<file path="src/rtl/remap_packer.sv">
// remap_packer: packs PACK consecutive M2 codes from the remap stage into one
// wide word. Valid/ready handshake on both sides: a beat transfers on any
// rising edge where valid && ready; the sender holds valid and its data
// stable until that edge. The output side is a single register stage. A flush
// pulse closes a partially filled word and tags it with out_last.
module remap_packer #(
    parameter int M2_W  = 15,
    parameter int PACK  = 4,
    parameter int CNT_W = 4
) (
    input  logic                   clk,
    input  logic                   rst_n,
    input  logic                   in_valid,
    output logic                   in_ready,
    input  logic [M2_W-1:0]        in_m2,
    input  logic                   flush,
    output logic                   out_valid,
    input  logic                   out_ready,
    output logic [M2_W*PACK-1:0]   out_data,
    output logic [CNT_W-1:0]       out_cnt,
    output logic                   out_last
);

    localparam int                DATA_W    = M2_W * PACK;
    localparam int                LANE_W    = $clog2(PACK);
    localparam logic [LANE_W-1:0] LAST_LANE = LANE_W'(PACK - 1);

    // Input-side state: fill position, partial word, pending flush.
    logic [LANE_W-1:0] lane_q, lane_d;
    logic [DATA_W-1:0] acc_q, acc_d;
    logic              flush_pend_q, flush_pend_d;

    // Output register stage.
    logic              out_valid_q, out_valid_d;
    logic [DATA_W-1:0] out_data_q, out_data_d;
    logic [CNT_W-1:0]  out_cnt_q, out_cnt_d;
    logic              out_last_q, out_last_d;

    logic              slot_free;
    logic              accept;
    logic              completes;
    logic              flush_req;
    logic [CNT_W-1:0]  fill_cnt;
    logic [DATA_W-1:0] acc_merged;

    // The output slot can take a new word if it is empty or being drained now.
    assign slot_free = !out_valid_q || out_ready;

    // Only a word-completing code has to wait for the slot; everything else
    // lands in the accumulator. A pending flush blocks input until it drains.
    assign in_ready  = rst_n && !flush_pend_q && ((lane_q != LAST_LANE) || slot_free);
    assign accept    = in_valid && in_ready;
    assign completes = accept && (lane_q == LAST_LANE);

    // Lanes occupied once this cycle's code (if any) is counted.
    assign fill_cnt  = CNT_W'(lane_q) + CNT_W'(accept);

    // A flush only matters when there is something to emit; a pending flush
    // keeps requesting until the slot frees up.
    assign flush_req = flush_pend_q || (flush && (fill_cnt != '0));

    // Accumulator with the code accepted this cycle written into its lane.
    always_comb begin
        acc_merged = acc_q;
        for (int i = 0; i < PACK; i++) begin
            if (accept && (lane_q == LANE_W'(i))) begin
                acc_merged[i*M2_W +: M2_W] = in_m2;
            end
        end
    end

    // Next-state: word completion beats flush; a flush either emits now or
    // waits in flush_pend for the slot.
    always_comb begin
        lane_d       = lane_q;
        acc_d        = acc_q;
        flush_pend_d = flush_pend_q;
        out_valid_d  = out_valid_q && !out_ready;
        out_data_d   = out_data_q;
        out_cnt_d    = out_cnt_q;
        out_last_d   = out_last_q;

        if (completes) begin
            // A flush arriving with the last code just tags the full word.
            out_valid_d = 1'b1;
            out_data_d  = acc_merged;
            out_cnt_d   = CNT_W'(PACK);
            out_last_d  = flush;
            lane_d      = '0;
            acc_d       = '0;
        end else if (flush_req && slot_free) begin
            // Unused lanes are already zero because the accumulator clears
            // after every emitted word.
            out_valid_d  = 1'b1;
            out_data_d   = acc_merged;
            out_cnt_d    = fill_cnt;
            out_last_d   = 1'b1;
            lane_d       = '0;
            acc_d        = '0;
            flush_pend_d = 1'b0;
        end else begin
            acc_d        = acc_merged;
            lane_d       = lane_q + LANE_W'(accept);
            flush_pend_d = flush_req;
        end
    end

    // State registers with synchronous active-low reset.
    always_ff @(posedge clk) begin
        if (!rst_n) begin
            lane_q       <= '0;
            acc_q        <= '0;
            flush_pend_q <= 1'b0;
            out_valid_q  <= 1'b0;
            out_data_q   <= '0;
            out_cnt_q    <= '0;
            out_last_q   <= 1'b0;
        end else begin
            lane_q       <= lane_d;
            acc_q        <= acc_d;
            flush_pend_q <= flush_pend_d;
            out_valid_q  <= out_valid_d;
            out_data_q   <= out_data_d;
            out_cnt_q    <= out_cnt_d;
            out_last_q   <= out_last_d;
        end
    end

    assign out_valid = out_valid_q;
    assign out_data  = out_data_q;
    assign out_cnt   = out_cnt_q;
    assign out_last  = out_last_q;

endmodule

</file>
<file path="config.mk">
export PLATFORM = ihp-sg13g2
export DESIGN_NAME = remap_packer
export DESIGN_NICKNAME = d
export VERILOG_FILES = /design/src/rtl/remap_packer.sv
export SDC_FILE = /design/constraint.sdc
export NUM_CORES = 1
export LEC_CHECK = 0
export BUFFER_PORTS_ARGS = -buffer_cell sg13g2_buf_1
export CORE_ASPECT_RATIO = 0.9
export CORE_MARGIN = 20
export CORE_UTILIZATION = 50
export CTS_CLUSTER_SIZE = 7
export DETAILED_ROUTE_END_ITERATION = 6
export PLACE_DENSITY_LB_ADDON = 0.2
export RECOVER_POWER = 100
export SLEW_MARGIN = 20
export SYNTH_ARGS = -nofsm -noshare
export SYNTH_HDL_FRONTEND = slang
export SYNTH_SLANG_ARGS = --single-unit
</file>
<file path="constraint.sdc">
create_clock -name clk -period 2 [get_ports clk]
set_input_delay 0.1 -clock clk [delete_from_list [all_inputs] [get_ports clk]]
set_output_delay 0.1 -clock clk [all_outputs]
set_load 0.03 [all_outputs]
</file>
<file path="ihp-sg13g2_excerpts/config.mk">
# Some lines of ihp-sg13g2/config.mk
# A value set with ?= is a default, which the design's own settings replace.
export DONT_USE_CELLS += \
sg13g2_lgcp_1 \
sg13g2_sighold \
sg13g2_slgcp_1 \
sg13g2_dfrbp_2
export IO_PLACER_V ?= Metal2
export IO_PLACER_H ?= Metal3
export MIN_ROUTING_LAYER    ?= Metal2
export MAX_ROUTING_LAYER    ?= Metal5
</file>
<file path="ihp-sg13g2_excerpts/tech.lef">
# Some lines of ihp-sg13g2/lef/sg13g2_tech.lef
LAYER Metal1
  TYPE ROUTING ;
  DIRECTION HORIZONTAL ;
  PITCH 0.42 ;
  WIDTH 0.16 ;
END Metal1
LAYER Metal2
  TYPE ROUTING ;
  DIRECTION VERTICAL ;
  PITCH 0.48 ;
  WIDTH 0.20 ;
END Metal2
LAYER Metal3
  TYPE ROUTING ;
  DIRECTION HORIZONTAL ;
  PITCH 0.42 ;
  WIDTH 0.20 ;
END Metal3
LAYER Metal4
  TYPE ROUTING ;
  DIRECTION VERTICAL ;
  PITCH 0.48 ;
  WIDTH 0.20 ;
END Metal4
LAYER Metal5
  TYPE ROUTING ;
  DIRECTION HORIZONTAL ;
  PITCH 0.42 ;
  WIDTH 0.20 ;
END Metal5
# Some lines of ihp-sg13g2/lef/sg13g2_stdcell.lef
SITE CoreSite
  CLASS CORE ;
  SIZE 0.48 BY 3.78 ;
END CoreSite
</file>
<file path="ihp-sg13g2_excerpts/setRC.tcl">
# Some lines of ihp-sg13g2/setRC.tcl
# Resistance in kohm and capacitance in pF, per um of wire. Final timing uses extracted values instead.
set_layer_rc -layer Metal2 -resistance 2.53519E-03 -capacitance 1.69121E-04
set_layer_rc -layer Metal3 -resistance 1.54329E-03 -capacitance 1.82832E-04
set_layer_rc -layer Metal4 -resistance 6.31424E-04 -capacitance 1.66454E-04
set_layer_rc -layer Metal5 -resistance 6.84051E-04 -capacitance 8.57431E-05
set_wire_rc -signal -resistance 2.07259E-03 -capacitance 1.73072E-04
set_wire_rc -clock -resistance 2.48603E-03 -capacitance 1.44812E-04
</file>
<file path="ihp-sg13g2_excerpts/cells.lib">
/* An excerpt, not the whole library; the values are those that the flow read. It holds, for a
   selection of cell families, the type with the most total area after synthesis of run 1. Some
   cells of the worst setup path after synthesis of run 1 are included. Some of that path's arcs
   have their delay table, with only the index points near the path's slews and loads. Of an arc's
   conditions, only those that set its delay on the path are kept. Other cells, attributes and
   tables are omitted. */
/* ihp-sg13g2/lib/sg13g2_stdcell_typ_1p20V_25C.lib */
library (sg13g2_stdcell_typ_1p20V_25C) {
  delay_model : table_lookup;
  capacitive_load_unit (1,pf);
  leakage_power_unit : "1pW";
  time_unit : "1ns";
  voltage_unit : "1V";
  nom_temperature : 25;
  nom_voltage : 1.2;
  operating_conditions (sg13g2_stdcell_typ_1p20V_25C) {
    process : 1;
    temperature : 25;
    voltage : 1.2;
  }
  lu_table_template (TIMING_DELAY_7x7ds1) {
    variable_1 : input_net_transition;
    variable_2 : total_output_net_capacitance;
  }
  cell (sg13g2_a21o_1) {
    area : 12.7008;
    cell_leakage_power : 158.296;
    pin (X) {
      direction : "output";
      function : "((A1*A2)+B1)";
      max_capacitance : 0.3;
      timing () {
        related_pin : "A2";
        timing_sense : positive_unate;
        timing_type : combinational;
        when : "!B1";
        cell_fall (TIMING_DELAY_7x7ds1) {
          index_1 ("0.0186, 0.0966");
          index_2 ("0.001, 0.0234, 0.039");
          values ( \
            "0.100553, 0.165033, 0.201213", \
            "0.131804, 0.196942, 0.23306" \
          );
        }
      }
    }
    pin (A1) {
      direction : "input";
      capacitance : 0.00271758;
    }
    pin (A2) {
      direction : "input";
      capacitance : 0.00280734;
    }
    pin (B1) {
      direction : "input";
      capacitance : 0.00263163;
    }
  }
  cell (sg13g2_and2_1) {
    area : 9.072;
    cell_leakage_power : 137.61;
    pin (X) {
      direction : "output";
      function : "(A*B)";
      max_capacitance : 0.3;
    }
    pin (A) {
      direction : "input";
      capacitance : 0.00254256;
    }
    pin (B) {
      direction : "input";
      capacitance : 0.00253612;
    }
  }
  cell (sg13g2_buf_8) {
    area : 23.5872;
    pin (X) {
      direction : "output";
      function : "A";
      max_capacitance : 2.4;
      timing () {
        related_pin : "A";
        timing_sense : positive_unate;
        timing_type : combinational;
        cell_rise (TIMING_DELAY_7x7ds1) {
          index_1 ("0.174, 0.3294, 0.6408");
          index_2 ("0.001, 0.1872");
          values ( \
            "0.118276, 0.194256", \
            "0.153844, 0.234287", \
            "0.202884, 0.292883" \
          );
        }
      }
    }
    pin (A) {
      direction : "input";
      capacitance : 0.00856578;
    }
  }
  cell (sg13g2_dfrbpq_1) {
    area : 48.9888;
    cell_leakage_power : 510.516;
    pin (Q) {
      direction : "output";
      function : "IQ";
      max_capacitance : 0.3;
      timing () {
        related_pin : "CLK";
        timing_sense : non_unate;
        timing_type : rising_edge;
        cell_fall (TIMING_DELAY_7x7ds1) {
          index_1 ("0.0186, 0.0966");
          index_2 ("0.001, 0.0234, 0.039");
          values ( \
            "0.154285, 0.209118, 0.243731", \
            "0.191894, 0.246853, 0.281603" \
          );
        }
      }
    }
    pin (CLK) {
      direction : "input";
      capacitance : 0.00276968;
    }
    pin (D) {
      direction : "input";
      capacitance : 0.00141962;
    }
    pin (RESET_B) {
      direction : "input";
      capacitance : 0.00508666;
    }
    ff (IQ,IQN) {
      clear : "RESET_B'";
      clocked_on : "CLK";
      next_state : "D";
    }
  }
  cell (sg13g2_mux2_1) {
    area : 18.144;
    cell_leakage_power : 246.339;
    pin (X) {
      direction : "output";
      function : "(!S*A0)+(S*A1)";
      max_capacitance : 0.3;
    }
    pin (A0) {
      direction : "input";
      capacitance : 0.00278055;
    }
    pin (A1) {
      direction : "input";
      capacitance : 0.00288461;
    }
    pin (S) {
      direction : "input";
      capacitance : 0.00505031;
    }
  }
  cell (sg13g2_mux2_2) {
    area : 19.9584;
    pin (X) {
      direction : "output";
      function : "(!S*A0)+(S*A1)";
      max_capacitance : 0.6;
      timing () {
        related_pin : "S";
        timing_sense : negative_unate;
        timing_type : combinational;
        when : "(A0 * !A1)";
        cell_fall (TIMING_DELAY_7x7ds1) {
          index_1 ("0.0186, 0.0966");
          index_2 ("0.001, 0.0468, 0.078");
          values ( \
            "0.15996, 0.238554, 0.27659", \
            "0.193317, 0.272163, 0.310003" \
          );
        }
      }
    }
    pin (A0) {
      direction : "input";
      capacitance : 0.00277208;
    }
    pin (A1) {
      direction : "input";
      capacitance : 0.00287527;
    }
    pin (S) {
      direction : "input";
      capacitance : 0.00504218;
    }
  }
  cell (sg13g2_nand2_1) {
    area : 7.2576;
    cell_leakage_power : 81.2456;
    pin (Y) {
      direction : "output";
      function : "!(A*B)";
      max_capacitance : 0.3;
    }
    pin (A) {
      direction : "input";
      capacitance : 0.00288593;
    }
    pin (B) {
      direction : "input";
      capacitance : 0.00297812;
    }
  }
  cell (sg13g2_nor4_2) {
    area : 21.7728;
    pin (Y) {
      direction : "output";
      function : "!(A+B+C+D)";
      max_capacitance : 0.6;
      timing () {
        related_pin : "B";
        timing_sense : negative_unate;
        timing_type : combinational;
        cell_rise (TIMING_DELAY_7x7ds1) {
          index_1 ("0.0186, 0.0966");
          index_2 ("0.001, 0.0468");
          values ( \
            "0.106402, 0.381209", \
            "0.131772, 0.407908" \
          );
        }
      }
    }
    pin (A) {
      direction : "input";
      capacitance : 0.00575888;
    }
    pin (B) {
      direction : "input";
      capacitance : 0.00571716;
    }
    pin (C) {
      direction : "input";
      capacitance : 0.00567206;
    }
    pin (D) {
      direction : "input";
      capacitance : 0.00553397;
    }
  }
}
</file>
* Use of the excerpt's cells after synthesis of run 1
** Instances and area
- dfrbpq_1 :: number 128, area 6270.6 um2
- mux2_1 :: number 50, area 907.2 um2
- a21o_1 :: number 45, area 571.5 um2
- nand2_1 :: number 64, area 464.5 um2
- and2_1 :: number 48, area 435.5 um2
- mux2_2 :: number 10, area 199.6 um2
- buf_8 :: number 7, area 165.1 um2
- nor4_2 :: number 1, area 21.8 um2
- other types (20) :: number 199, area 1681.9 um2
- total :: number 552, area 10717.7 um2

* Cell delays on the worst setup path before layout of run 1
OpenSTA, ideal clock, no wires.
** Launch
- Path type :: register to register
- Clock arrival at the launching flip-flop :: 0.0000 ns
** Arc by arc
- dfrbpq_1 :: pins CLK -> Q, transitions rise -> fall, input transition 0.0000 ns, fanout 3, load capacitance 0.0145 pF, cell delay 0.1784 ns, arrival at the output 0.1784 ns
- buf_8 :: pins A -> X, transitions fall -> fall, input transition 0.0533 ns, fanout 10, load capacitance 0.0319 pF, cell delay 0.0905 ns, arrival at the output 0.2690 ns
- nor4_2 :: pins B -> Y, transitions fall -> rise, input transition 0.0285 ns, fanout 6, load capacitance 0.0342 pF, cell delay 0.3089 ns, arrival at the output 0.5779 ns
- buf_8 :: pins A -> X, transitions rise -> rise, input transition 0.3417 ns, fanout 10, load capacitance 0.0509 pF, cell delay 0.1774 ns, arrival at the output 0.7553 ns
- mux2_2 :: pins S -> X, transitions rise -> fall, input transition 0.0515 ns, fanout 2, load capacitance 0.0052 pF, cell delay 0.1813 ns, arrival at the output 0.9367 ns
- a21o_1 :: pins A2 -> X, transitions fall -> fall, input transition 0.0399 ns, fanout 1, load capacitance 0.0014 pF, cell delay 0.1103 ns, arrival at the output 1.0470 ns
** End of the path
- Arrival time :: 1.0470 ns
- Data required time :: 1.8810 ns
- Setup slack :: 0.8340 ns

==> results.json, run 1 <==
{
  "rsz0062_at_grt": "no",
  "grt_usage": 0.0860,
  "critPathKind": "reg2reg",
  "drt-initial-drc-count": 174,
  "min_path_type": "in2reg",
  "ys_seq_elements": 128,
  "grt_max_degree": 17,
  "grt_pass1_wl_um": 33400,
  "crit_arrival_ps": 1860,
  "hold_viol": 0,
  "netlist_area_sq_um": 10700,
  "setup_viol": 0,
  "diodes": 0,
  "antenna_found_initial": 0,
  "crit_chain": "buf_1 > a21oi_1 > a221oi_1 > buf_1 > mux2_1 > o21ai_1",
  "start_util": 0.511,
  "grt_overflow": 0,
  "io_pins": 87,
  "final.fill_count": 1007,
  "dp.cells": 773,
  "synth_area_leaders": "dfrbpq_1 59%, mux2_1 8.5%, a21o_1 5.3%, a21oi_1 4.6%, nand2_1 4.3%",
  "yosysTopAreaCell": "dfrbpq_1",
  "gp_congestion": 0.502,
  "die_h_um": 179,
  "drv_cap": 0,
  "setup_tns_ps": 0,
  "syn-instance-count": 552,
  "crit_slowest_cell": "a221oi_1",
  "coreArea_sq_um": 21000,
  "cp_data_required_time_ps": 2220,
  "finalNonFillerCells": 828,
  "fmax_mhz": 610,
  "nets": 850,
  "ys_seq_area_frac": 0.585,
  "yosysMostFrequentCell": "dfrbpq_1",
  "area_delta_synth_final_pct": 28.4,
  "total_leakage_power_nw": 541,
  "tap_cells": 0,
  "path_max_fanout": 8,
  "drtPass1Iterations": 4,
  "worst_setup_path_start_kind": "flop",
  "route.detailed.wl_per_inst_um": 25.9,
  "num_rows": 36,
  "crit_family": "compound AO/OA/AOI/OAI gates",
  "outcome": "complete, but fails checks",
  "numClockSinks": 128,
  "finalCritPeriodShare": 0.820,
  "endpoint_kind": "flop",
  "clockBufferDepth": 3,
  "finalClockSkew_ps": 4.81,
  "powerDensity_nw_per_um2": 521,
  "drt-total-wl_um": 21400,
  "period_needed_ps": 1640,
  "grt_pass1_vias": 4769,
  "violations": "max-fanout violations",
  "fin_util": 0.656,
  "dieArea_sq_um": 34800,
  "drc": 0,
  "slew_headroom": 0.735,
  "post_synth.cell_area_avg_sq_um": 19.4,
  "cts_max_level": 5,
  "die_x_um": 194,
  "critPathBufInv": 2,
  "dpl.hpwl_um": 16000,
  "maxSlewViolCount": 0,
  "antenna_left": 0,
  "vias": 4379,
  "ys_types": 28,
  "cts_tree": "built",
  "peakVddDrop_uv": 17900,
  "clockRootBuffer": "buf_8",
  "synth_top_area_frac": 0.585,
  "routed_via_density": 5.29,
  "path_common_cell": "buf_1",
  "clk_latency_ps": 360,
  "slowest_delay_ps": 450,
  "clk_pin_slew_ps": 20,
  "synth_top_cells_by_count": "128 x dfrbpq_1, 64 x nand2_1, 54 x a21oi_1",
  "drive_above_1_share": 0.0773,
  "synth-main-ff-cell": "dfrbpq_1",
  "fanout_violations": 1,
  "io_buffer_count": 85,
  "worst_pin_slew_ps": 665,
  "cts_buffers": 49,
  "yosys_warnings": 1
}
## cells by family after synthesis
kind of cell    synth area share
mux                        0.103
flops                      0.585
buf+inv                   0.0642
compound gates             0.120
other cells              0.00135
simple gates               0.126
## layout make-up
class / count / area, sq um / area share
inverter: 34 / 185 / 0.0134
sequential: 128 / 6270 / 0.456
multi-input combinational: 343 / 3730 / 0.271
tie: 129 / 936 / 0.0680
timing repair buffer: 145 / 1140 / 0.0828
clock buffer: 49 / 1500 / 0.109
## cell usage in the layout, fill, tap and decap left out, types with 4 or more instances in the layout
| cell | instances |
|---|---|
| nor2_1 | 19 |
| inv_1 | 34 |
| o21ai_1 | 23 |
| buf_1 | 137 |
| tiehi | 128 |
| dfrbpq_1 | 128 |
| buf_16 | 16 |
| mux2_1 | 51 |
| nand2b_1 | 4 |
| buf_8 | 35 |
| a21o_1 | 45 |
| a21oi_1 | 54 |
| mux2_2 | 9 |
| and2_1 | 48 |
| dlygate4sd3_1 | 6 |
| nor2b_1 | 5 |
| nor3_1 | 5 |
| nand2_1 | 65 |
## routing by layer
metal | wire, um | vias to the layer above | part of all wire | global-route usage
Metal2 | 11700 | 1943 | 0.55 | 0.215
Metal3 | 9330 | 80 | 0.44 | 0.137
Metal4 | 385 | 0 | 0.018 | 0
Metal1 | - | 2356 | - | -
Metal5 | 0 | - | 0 | 0
## metrics by stage
stage | worst slack [ps] | hold slack, ps | cell area (sq um) | total power [mW]
3_5_place_dp | 404 | 267 | 12200 | 3.89
5_1_grt | 241 | 19.9 | 13800 | 7.37
6_report | 361 | 4.61 | 13800 | 7.18
4_1_cts | 378 | 5.88 | 13800 | 7.20
3_3_place_gp | 462 | 263 | 12200 | 3.88
2_1_floorplan | 834 | 196 | 11600 | 3.80
## power breakdown
part           internal [mW]  switching [mW]  total [mW]
sequential              3.53          0.0131        3.54
combinational          0.112           0.218       0.330
clock                   2.37           0.939        3.30
## state kept, by name (all words and copies together), names as in the netlist
name and count:
acc_q 60, flush_pend_q 1, lane_q 2, out_cnt 3
out_data 60, out_last 1, out_valid 1
## final timing paths
check	start	endpoint	slack, ps	cells after the start
setup / recovery	lane_q[1]	out_data[45]	360	6
hold / removal	in_m2[8]	out_data[53]	5	3
setup reg to reg	lane_q[1]	out_data[45]	360	6
hold reg to reg	acc_q[46]	acc_q[46]	270	2
## tightest hold or removal path, delay by kind of cell
| family | cells | cell delay [ps] |
|---|---|---|
| buffers and inverters | 1 | 130 |
| and+or+nand+nor | 1 | 60 |
| AOI/OAI and AO/OA | 1 | 40 |
## what timing repair did
item                      4_1_cts  5_1_grt
setup buffers                   0        0
hold buffers                    6        0
hold endpoints to repair        6        0
resized for setup               0        0
Note: power is estimated with default switching activity, not from simulation.
==> inputs of run 2 (changes only) <==
clock period = 1.4 ns   (was 2 ns; I/O delays follow)
==> run 2 against run 1 <==
  * The flow still finishes with violations (max-fanout violations)
  * Clock power rose by 43%
  * Total power increased by 43%
  * Combinational power up 50%
  * Via count increased by 0.16%
  * Critical path type is now reg2out
  * Critical endpoint is now in_ready
  * Largest cell class unchanged
==> results.json, run 2 (synthesis gave the netlist of run 1 again) <==
{
  "coreArea_sq_um": 21000,
  "hold_viol": 0,
  "fmax_mhz": 756,
  "grt_pass1_vias": 4781,
  "final_cell_mix": "128 x dfrbpq_1, 128 x tiehi, 126 x buf_1",
  "drt-initial-drc-count": 135,
  "io_buffer_count": 85,
  "grt_overflow": 0,
  "clockBufferDepth": 3,
  "clockRootBuffer": "buf_8",
  "min_path_type": "in2reg",
  "cts_max_level": 5,
  "total_leakage_power_nw": 527,
  "wl_metal2_um": 11800,
  "endpoint_kind": "primary output",
  "finalCritPeriodShare": 0.945,
  "r2r-end": "out_data[10]",
  "dpl.hpwl_um": 16300,
  "grt_usage": 0.0860,
  "drt-total-wl_um": 21700,
  "peakVddDrop_uv": 21000,
  "fanout_violations": 1,
  "worst_setup_path_start_kind": "flop",
  "die_h_um": 179,
  "grt_max_degree": 17,
  "antenna_left": 0,
  "route.detailed.wl_per_inst_um": 25.8,
  "cp_data_required_time_ps": 1330,
  "drc": 0,
  "start_util": 0.511,
  "numClockSinks": 128,
  "worst_pin_slew_ps": 258,
  "regArea_sq_um": 6270,
  "crit_family": "buffers and inverters",
  "finalClockSkew_ps": 7.14,
  "total_power_mw": 10.3,
  "hp-start": "in_m2[6]",
  "clk_latency_ps": 370,
  "finalNonFillerCells": 841,
  "io_pins": 87,
  "vias": 4386,
  "gp_congestion": 0.503,
  "cts_buffers": 49,
  "wl_metal4_um": 270,
  "slew_headroom": 0.897,
  "rsz0062_at_grt": "no",
  "setup_viol": 0,
  "grt_pass1_wl_um": 33400,
  "hold_depth": 3,
  "final.fill_count": 1027,
  "ff2ff_setup_slack_ps": 80,
  "routed_via_density": 5.22,
  "wl_metal3_um": 9700,
  "drv_cap": 0,
  "area_delta_synth_final_pct": 30.7,
  "tap_cells": 0,
  "cts_tree": "built",
  "maxUsedRoutingLayer": "Metal4",
  "powerDensity_nw_per_um2": 734,
  "crit_chain": "nor2b_1 > buf_1 > and2_1 > a21oi_1 > buf_1",
  "drtPass1Iterations": 4,
  "outcome": "complete, but fails checks",
  "setup_tns_ps": 0,
  "maxSlewViolCount": 0,
  "crit_slowest_cell": "dfrbpq_1",
  "period_needed_ps": 1320,
  "dp.cells": 779,
  "crit_arrival_ps": 1250,
  "critPathKind": "reg2out",
  "rr_worst_depth": 7,
  "multi_input_area_sq_um": 3740,
  "clk_pin_slew_ps": 30,
  "violations": "max-fanout violations",
  "diodes": 0,
  "r2r_start": "lane_q[0]",
  "antenna_found_initial": 0,
  "num_rows": 36,
  "path_max_fanout": 5,
  "nets": 863,
  "path_common_cell": "buf_1",
  "die_x_um": 194,
  "drive_above_1_share": 0.102,
  "slowest_delay_ps": 190,
  "worstHoldEndpoint": "out_data[51]",
  "critPathBufInv": 2,
  "dieArea_sq_um": 34800
}
-- run 2: where the power goes --
part           total (mW)  switching, mW  internal [mW]
sequential           5.06         0.0197           5.04
clock                4.73           1.35           3.38
combinational       0.495          0.313          0.182
-- run 2: layout make-up --
type | instances | share of cell area
sequential | 128 | 0.447
inverter | 34 | 0.0133
timing repair buffer | 158 | 0.0978
multi-input combinational | 343 | 0.267
clock buffer | 49 | 0.107
tie | 129 | 0.0668
-- run 2: worst max-delay path by stage --
stage / start / end / slack [ps] / depth (start not counted)
after detailed placement: flush_pend_q / out_cnt[2] / -20 / 6
after global placement: flush_pend_q / out_cnt[1] / 40 / 6
after global routing: out_valid / in_ready / 0.5 / 5
after floorplan: lane_q[0] / out_data[14] / 230 / 5
after CTS: lane_q[0] / out_data[26] / 40 / 7
final: out_valid / in_ready / 80 / 5
-- run 2: timing repair --
action / CTS / global route
pin swaps: 0 / 2
gates resized for setup: 1 / 10
setup endpoints to repair: 3 / 38
setup buffers: 0 / 1
hold endpoints to repair: 12 / 0
gates cloned: 0 / 0
hold buffers: 12 / 0
-- run 2: metrics by stage --
stage / util / area, sq um / hold WS [ps] / setup WS [ps]
after floorplan: - / 11600 / 166 / 234
after global placement: 0.586 / 12300 / 263 / 38.3
after detailed placement: 0.586 / 12300 / 267 / -15.0
after CTS: 0.667 / 14000 / 0.392 / 39.6
after global routing: 0.668 / 14000 / 25.5 / 0.523
final: 0.668 / 14000 / 3.39 / 76.9
-- run 2: tightest hold or removal path, delay by kind of cell --
family                 cells  cell delay [ps]
buffers and inverters      1              150
AO/OA/AOI/OAI              1               50
AND/OR/NAND/NOR            1               60
-- run 2: per-layer routing --
metal	GRT usage	vias to the layer above
Metal5	0	-
Metal4	0.000907	0
Metal3	0.140	45
Metal2	0.211	1956
Metal1	-	2385
==> inputs of run 3 (changes only) <==
==> constraint.sdc (replaced) <==
create_clock -name clk -period 1.4 [get_ports clk]
set_input_delay 0.28 -clock clk [delete_from_list [all_inputs] [get_ports clk]]
set_output_delay 0.28 -clock clk [all_outputs]
set_load 0.03 [all_outputs]
==> run 3 against run 2 <==
  * The flow still finishes with violations (max-fanout violations)
  * Critical path depth fell by 1
  * Wire length rose by 0.23%
  * Cell area fell by 0.98%
  * Worst hold slack improved by 150 ps
  * Clock skew fell by 2.2 ps
  * Sequential share of layout area rose by 0.46 points
  * Non-clock buffer count fell by 4
  * Worst setup slack improved by 5.7 ps
  * Total power rose by 0.15%
  * First-iteration DRC count rose by 32%
==> results.json, run 3 (synthesis gave the netlist of run 1 again) <==
{
  "crit_slowest_cell": "dfrbpq_2",
  "p_comb_frac": 0.047,
  "die_h_um": 179,
  "rr_worst_depth": 6,
  "gp_congestion": 0.500,
  "path_max_fanout": 7,
  "io_pins": 87,
  "maxSlewViolCount": 0,
  "violations": "max-fanout violations",
  "r2r_start": "lane_q[0]",
  "endpoint_kind": "primary output",
  "drv_cap": 0,
  "period_needed_ps": 1320,
  "outcome": "complete, but fails checks",
  "grt_pass1_wl_um": 33400,
  "fmax_mhz": 759,
  "clk_pin_slew_ps": 20,
  "dieArea_sq_um": 34800,
  "dpl.hpwl_um": 16000,
  "final.fill_count": 1005,
  "finalClockSkew_ps": 4.94,
  "vias": 4438,
  "critPathKind": "reg2out",
  "ff2ff_setup_slack_ps": 90,
  "numClockSinks": 128,
  "clk_latency_ps": 370,
  "area_delta_synth_final_pct": 29.5,
  "holdBufCountCts": 0,
  "r2r-end": "out_data[25]",
  "io_buffer_count": 85,
  "clockRootBuffer": "buf_8",
  "grt_max_degree": 17,
  "critPathLaunch": "lane_q[1]",
  "routed_via_density": 5.30,
  "fanout_violations": 1,
  "crit_chain": "buf_2 > and2_1 > a21oi_1 > buf_2",
  "cts_buffers": 49,
  "grt_pass1_vias": 4703,
  "finalNonFillerCells": 837,
  "antenna_found_initial": 0,
  "p_sw_mw": 1.71,
  "finalCritPeriodShare": 0.941,
  "worst_setup_path_start_kind": "flop",
  "hold_slack_ps": 158,
  "slowest_delay_ps": 230,
  "crit_end": "in_ready",
  "seqPwrFrac": 0.491,
  "cp_data_required_time_ps": 1120,
  "slew_headroom": 0.919,
  "path_common_cell": "buf_2",
  "total_leakage_power_nw": 534,
  "clockBufferDepth": 3,
  "peakVddDrop_uv": 7460,
  "nets": 859,
  "crit_arrival_ps": 1040,
  "route.detailed.wl_per_inst_um": 26.0,
  "antenna_left": 0,
  "drtPass1Iterations": 4,
  "cts_max_level": 5,
  "dp.cells": 787,
  "path_depth": 4,
  "diodes": 0,
  "final_cell_mix": "134 x buf_1, 128 x tiehi, 127 x dfrbpq_1",
  "pwr-share-clk": 0.462,
  "hold_viol": 0,
  "crit_family": "buffers and inverters",
  "coreArea_sq_um": 21000,
  "drc": 0,
  "tap_cells": 0,
  "grt_usage": 0.0863,
  "swShare": 0.166,
  "layout_commonest_cell": "buf_1",
  "start_util": 0.511,
  "internal-power_mw": 8.59,
  "drt-initial-drc-count": 178,
  "die_x_um": 194,
  "num_rows": 36,
  "drive_above_1_share": 0.105,
  "critPathBufInv": 2,
  "setup_viol": 0,
  "grt_overflow": 0,
  "drt-total-wl_um": 21800,
  "powerDensity_nw_per_um2": 743,
  "min_path_type": "in2reg",
  "cts_tree": "built",
  "worst_pin_slew_ps": 204
}
[run 3: worst min path at each step]
stage,slack [ps],depth (start not counted),from,to
floorplan,250,2,acc_q[45],acc_q[45]
global placement,260,2,acc_q[46],acc_q[46]
detailed placement,270,2,acc_q[48],acc_q[48]
CTS,150,3,in_m2[0],out_data[45]
global route,150,3,in_m2[0],out_data[45]
finish,160,3,in_m2[9],out_data[54]
[run 3: stage by stage]
step / utilization / total power, mW / setup WS, ps / setup TNS [ps] / instance area (sq um)
5_1_grt: 0.662 / 10.6 / -3.97 / -3.97 / 13900
2_1_floorplan: - / 5.42 / 137 / 0 / 11600
3_3_place_gp: 0.591 / 5.57 / -51.7 / -1040 / 12400
4_1_cts: 0.663 / 10.3 / 12.1 / 0 / 13900
6_report: 0.662 / 10.3 / 82.6 / 0 / 13900
3_5_place_dp: 0.591 / 5.58 / -120 / -1890 / 12400
[run 3: per-layer routing]
layer / part of all wire / up-vias / routed length, um / GRT usage
Metal1: - / 2377 / - / -
Metal2: 0.53 / 1969 / 11400 / 0.212
Metal3: 0.45 / 90 / 9760 / 0.140
Metal4: 0.026 / 2 / 559 / 0
Metal5: 0.000092 / - / 2 / 0
[run 3: cell type report]
cell class / instances / area (sq um) / share of cell area
Multi-Input combinational cell: 343 / 3750 / 0.270
Inverter: 34 / 187 / 0.0135
Sequential cell: 128 / 6270 / 0.452
Tie cell: 129 / 936 / 0.0675
Clock buffer: 49 / 1500 / 0.108
Timing Repair Buffer: 154 / 1230 / 0.0884
[run 3: worst register-to-register path, delay by kind of cell, from the launching register on]
kind,cells,stage delay (ps)
AND/OR/NAND/NOR,3,430
AO/OA/AOI/OAI,1,120
flip-flops,1,250
buffers and inverters,2,380
[run 3: power groups by stage]
stage                     sequential, mW  clock [mW]  combinational (mW)
after floorplan                     5.12           0               0.303
after global placement              5.10           0               0.476
after detailed placement            5.10           0               0.482
after CTS                           5.06        4.78               0.488
after global routing                5.06        4.98               0.531
final                               5.06        4.76               0.484
[run 3: what timing repair did]
item	4_1_cts	5_1_grt
pin swaps	0	1
setup buffers	0	1
gates resized for setup	4	4
endpoints found under the setup margin	1	18
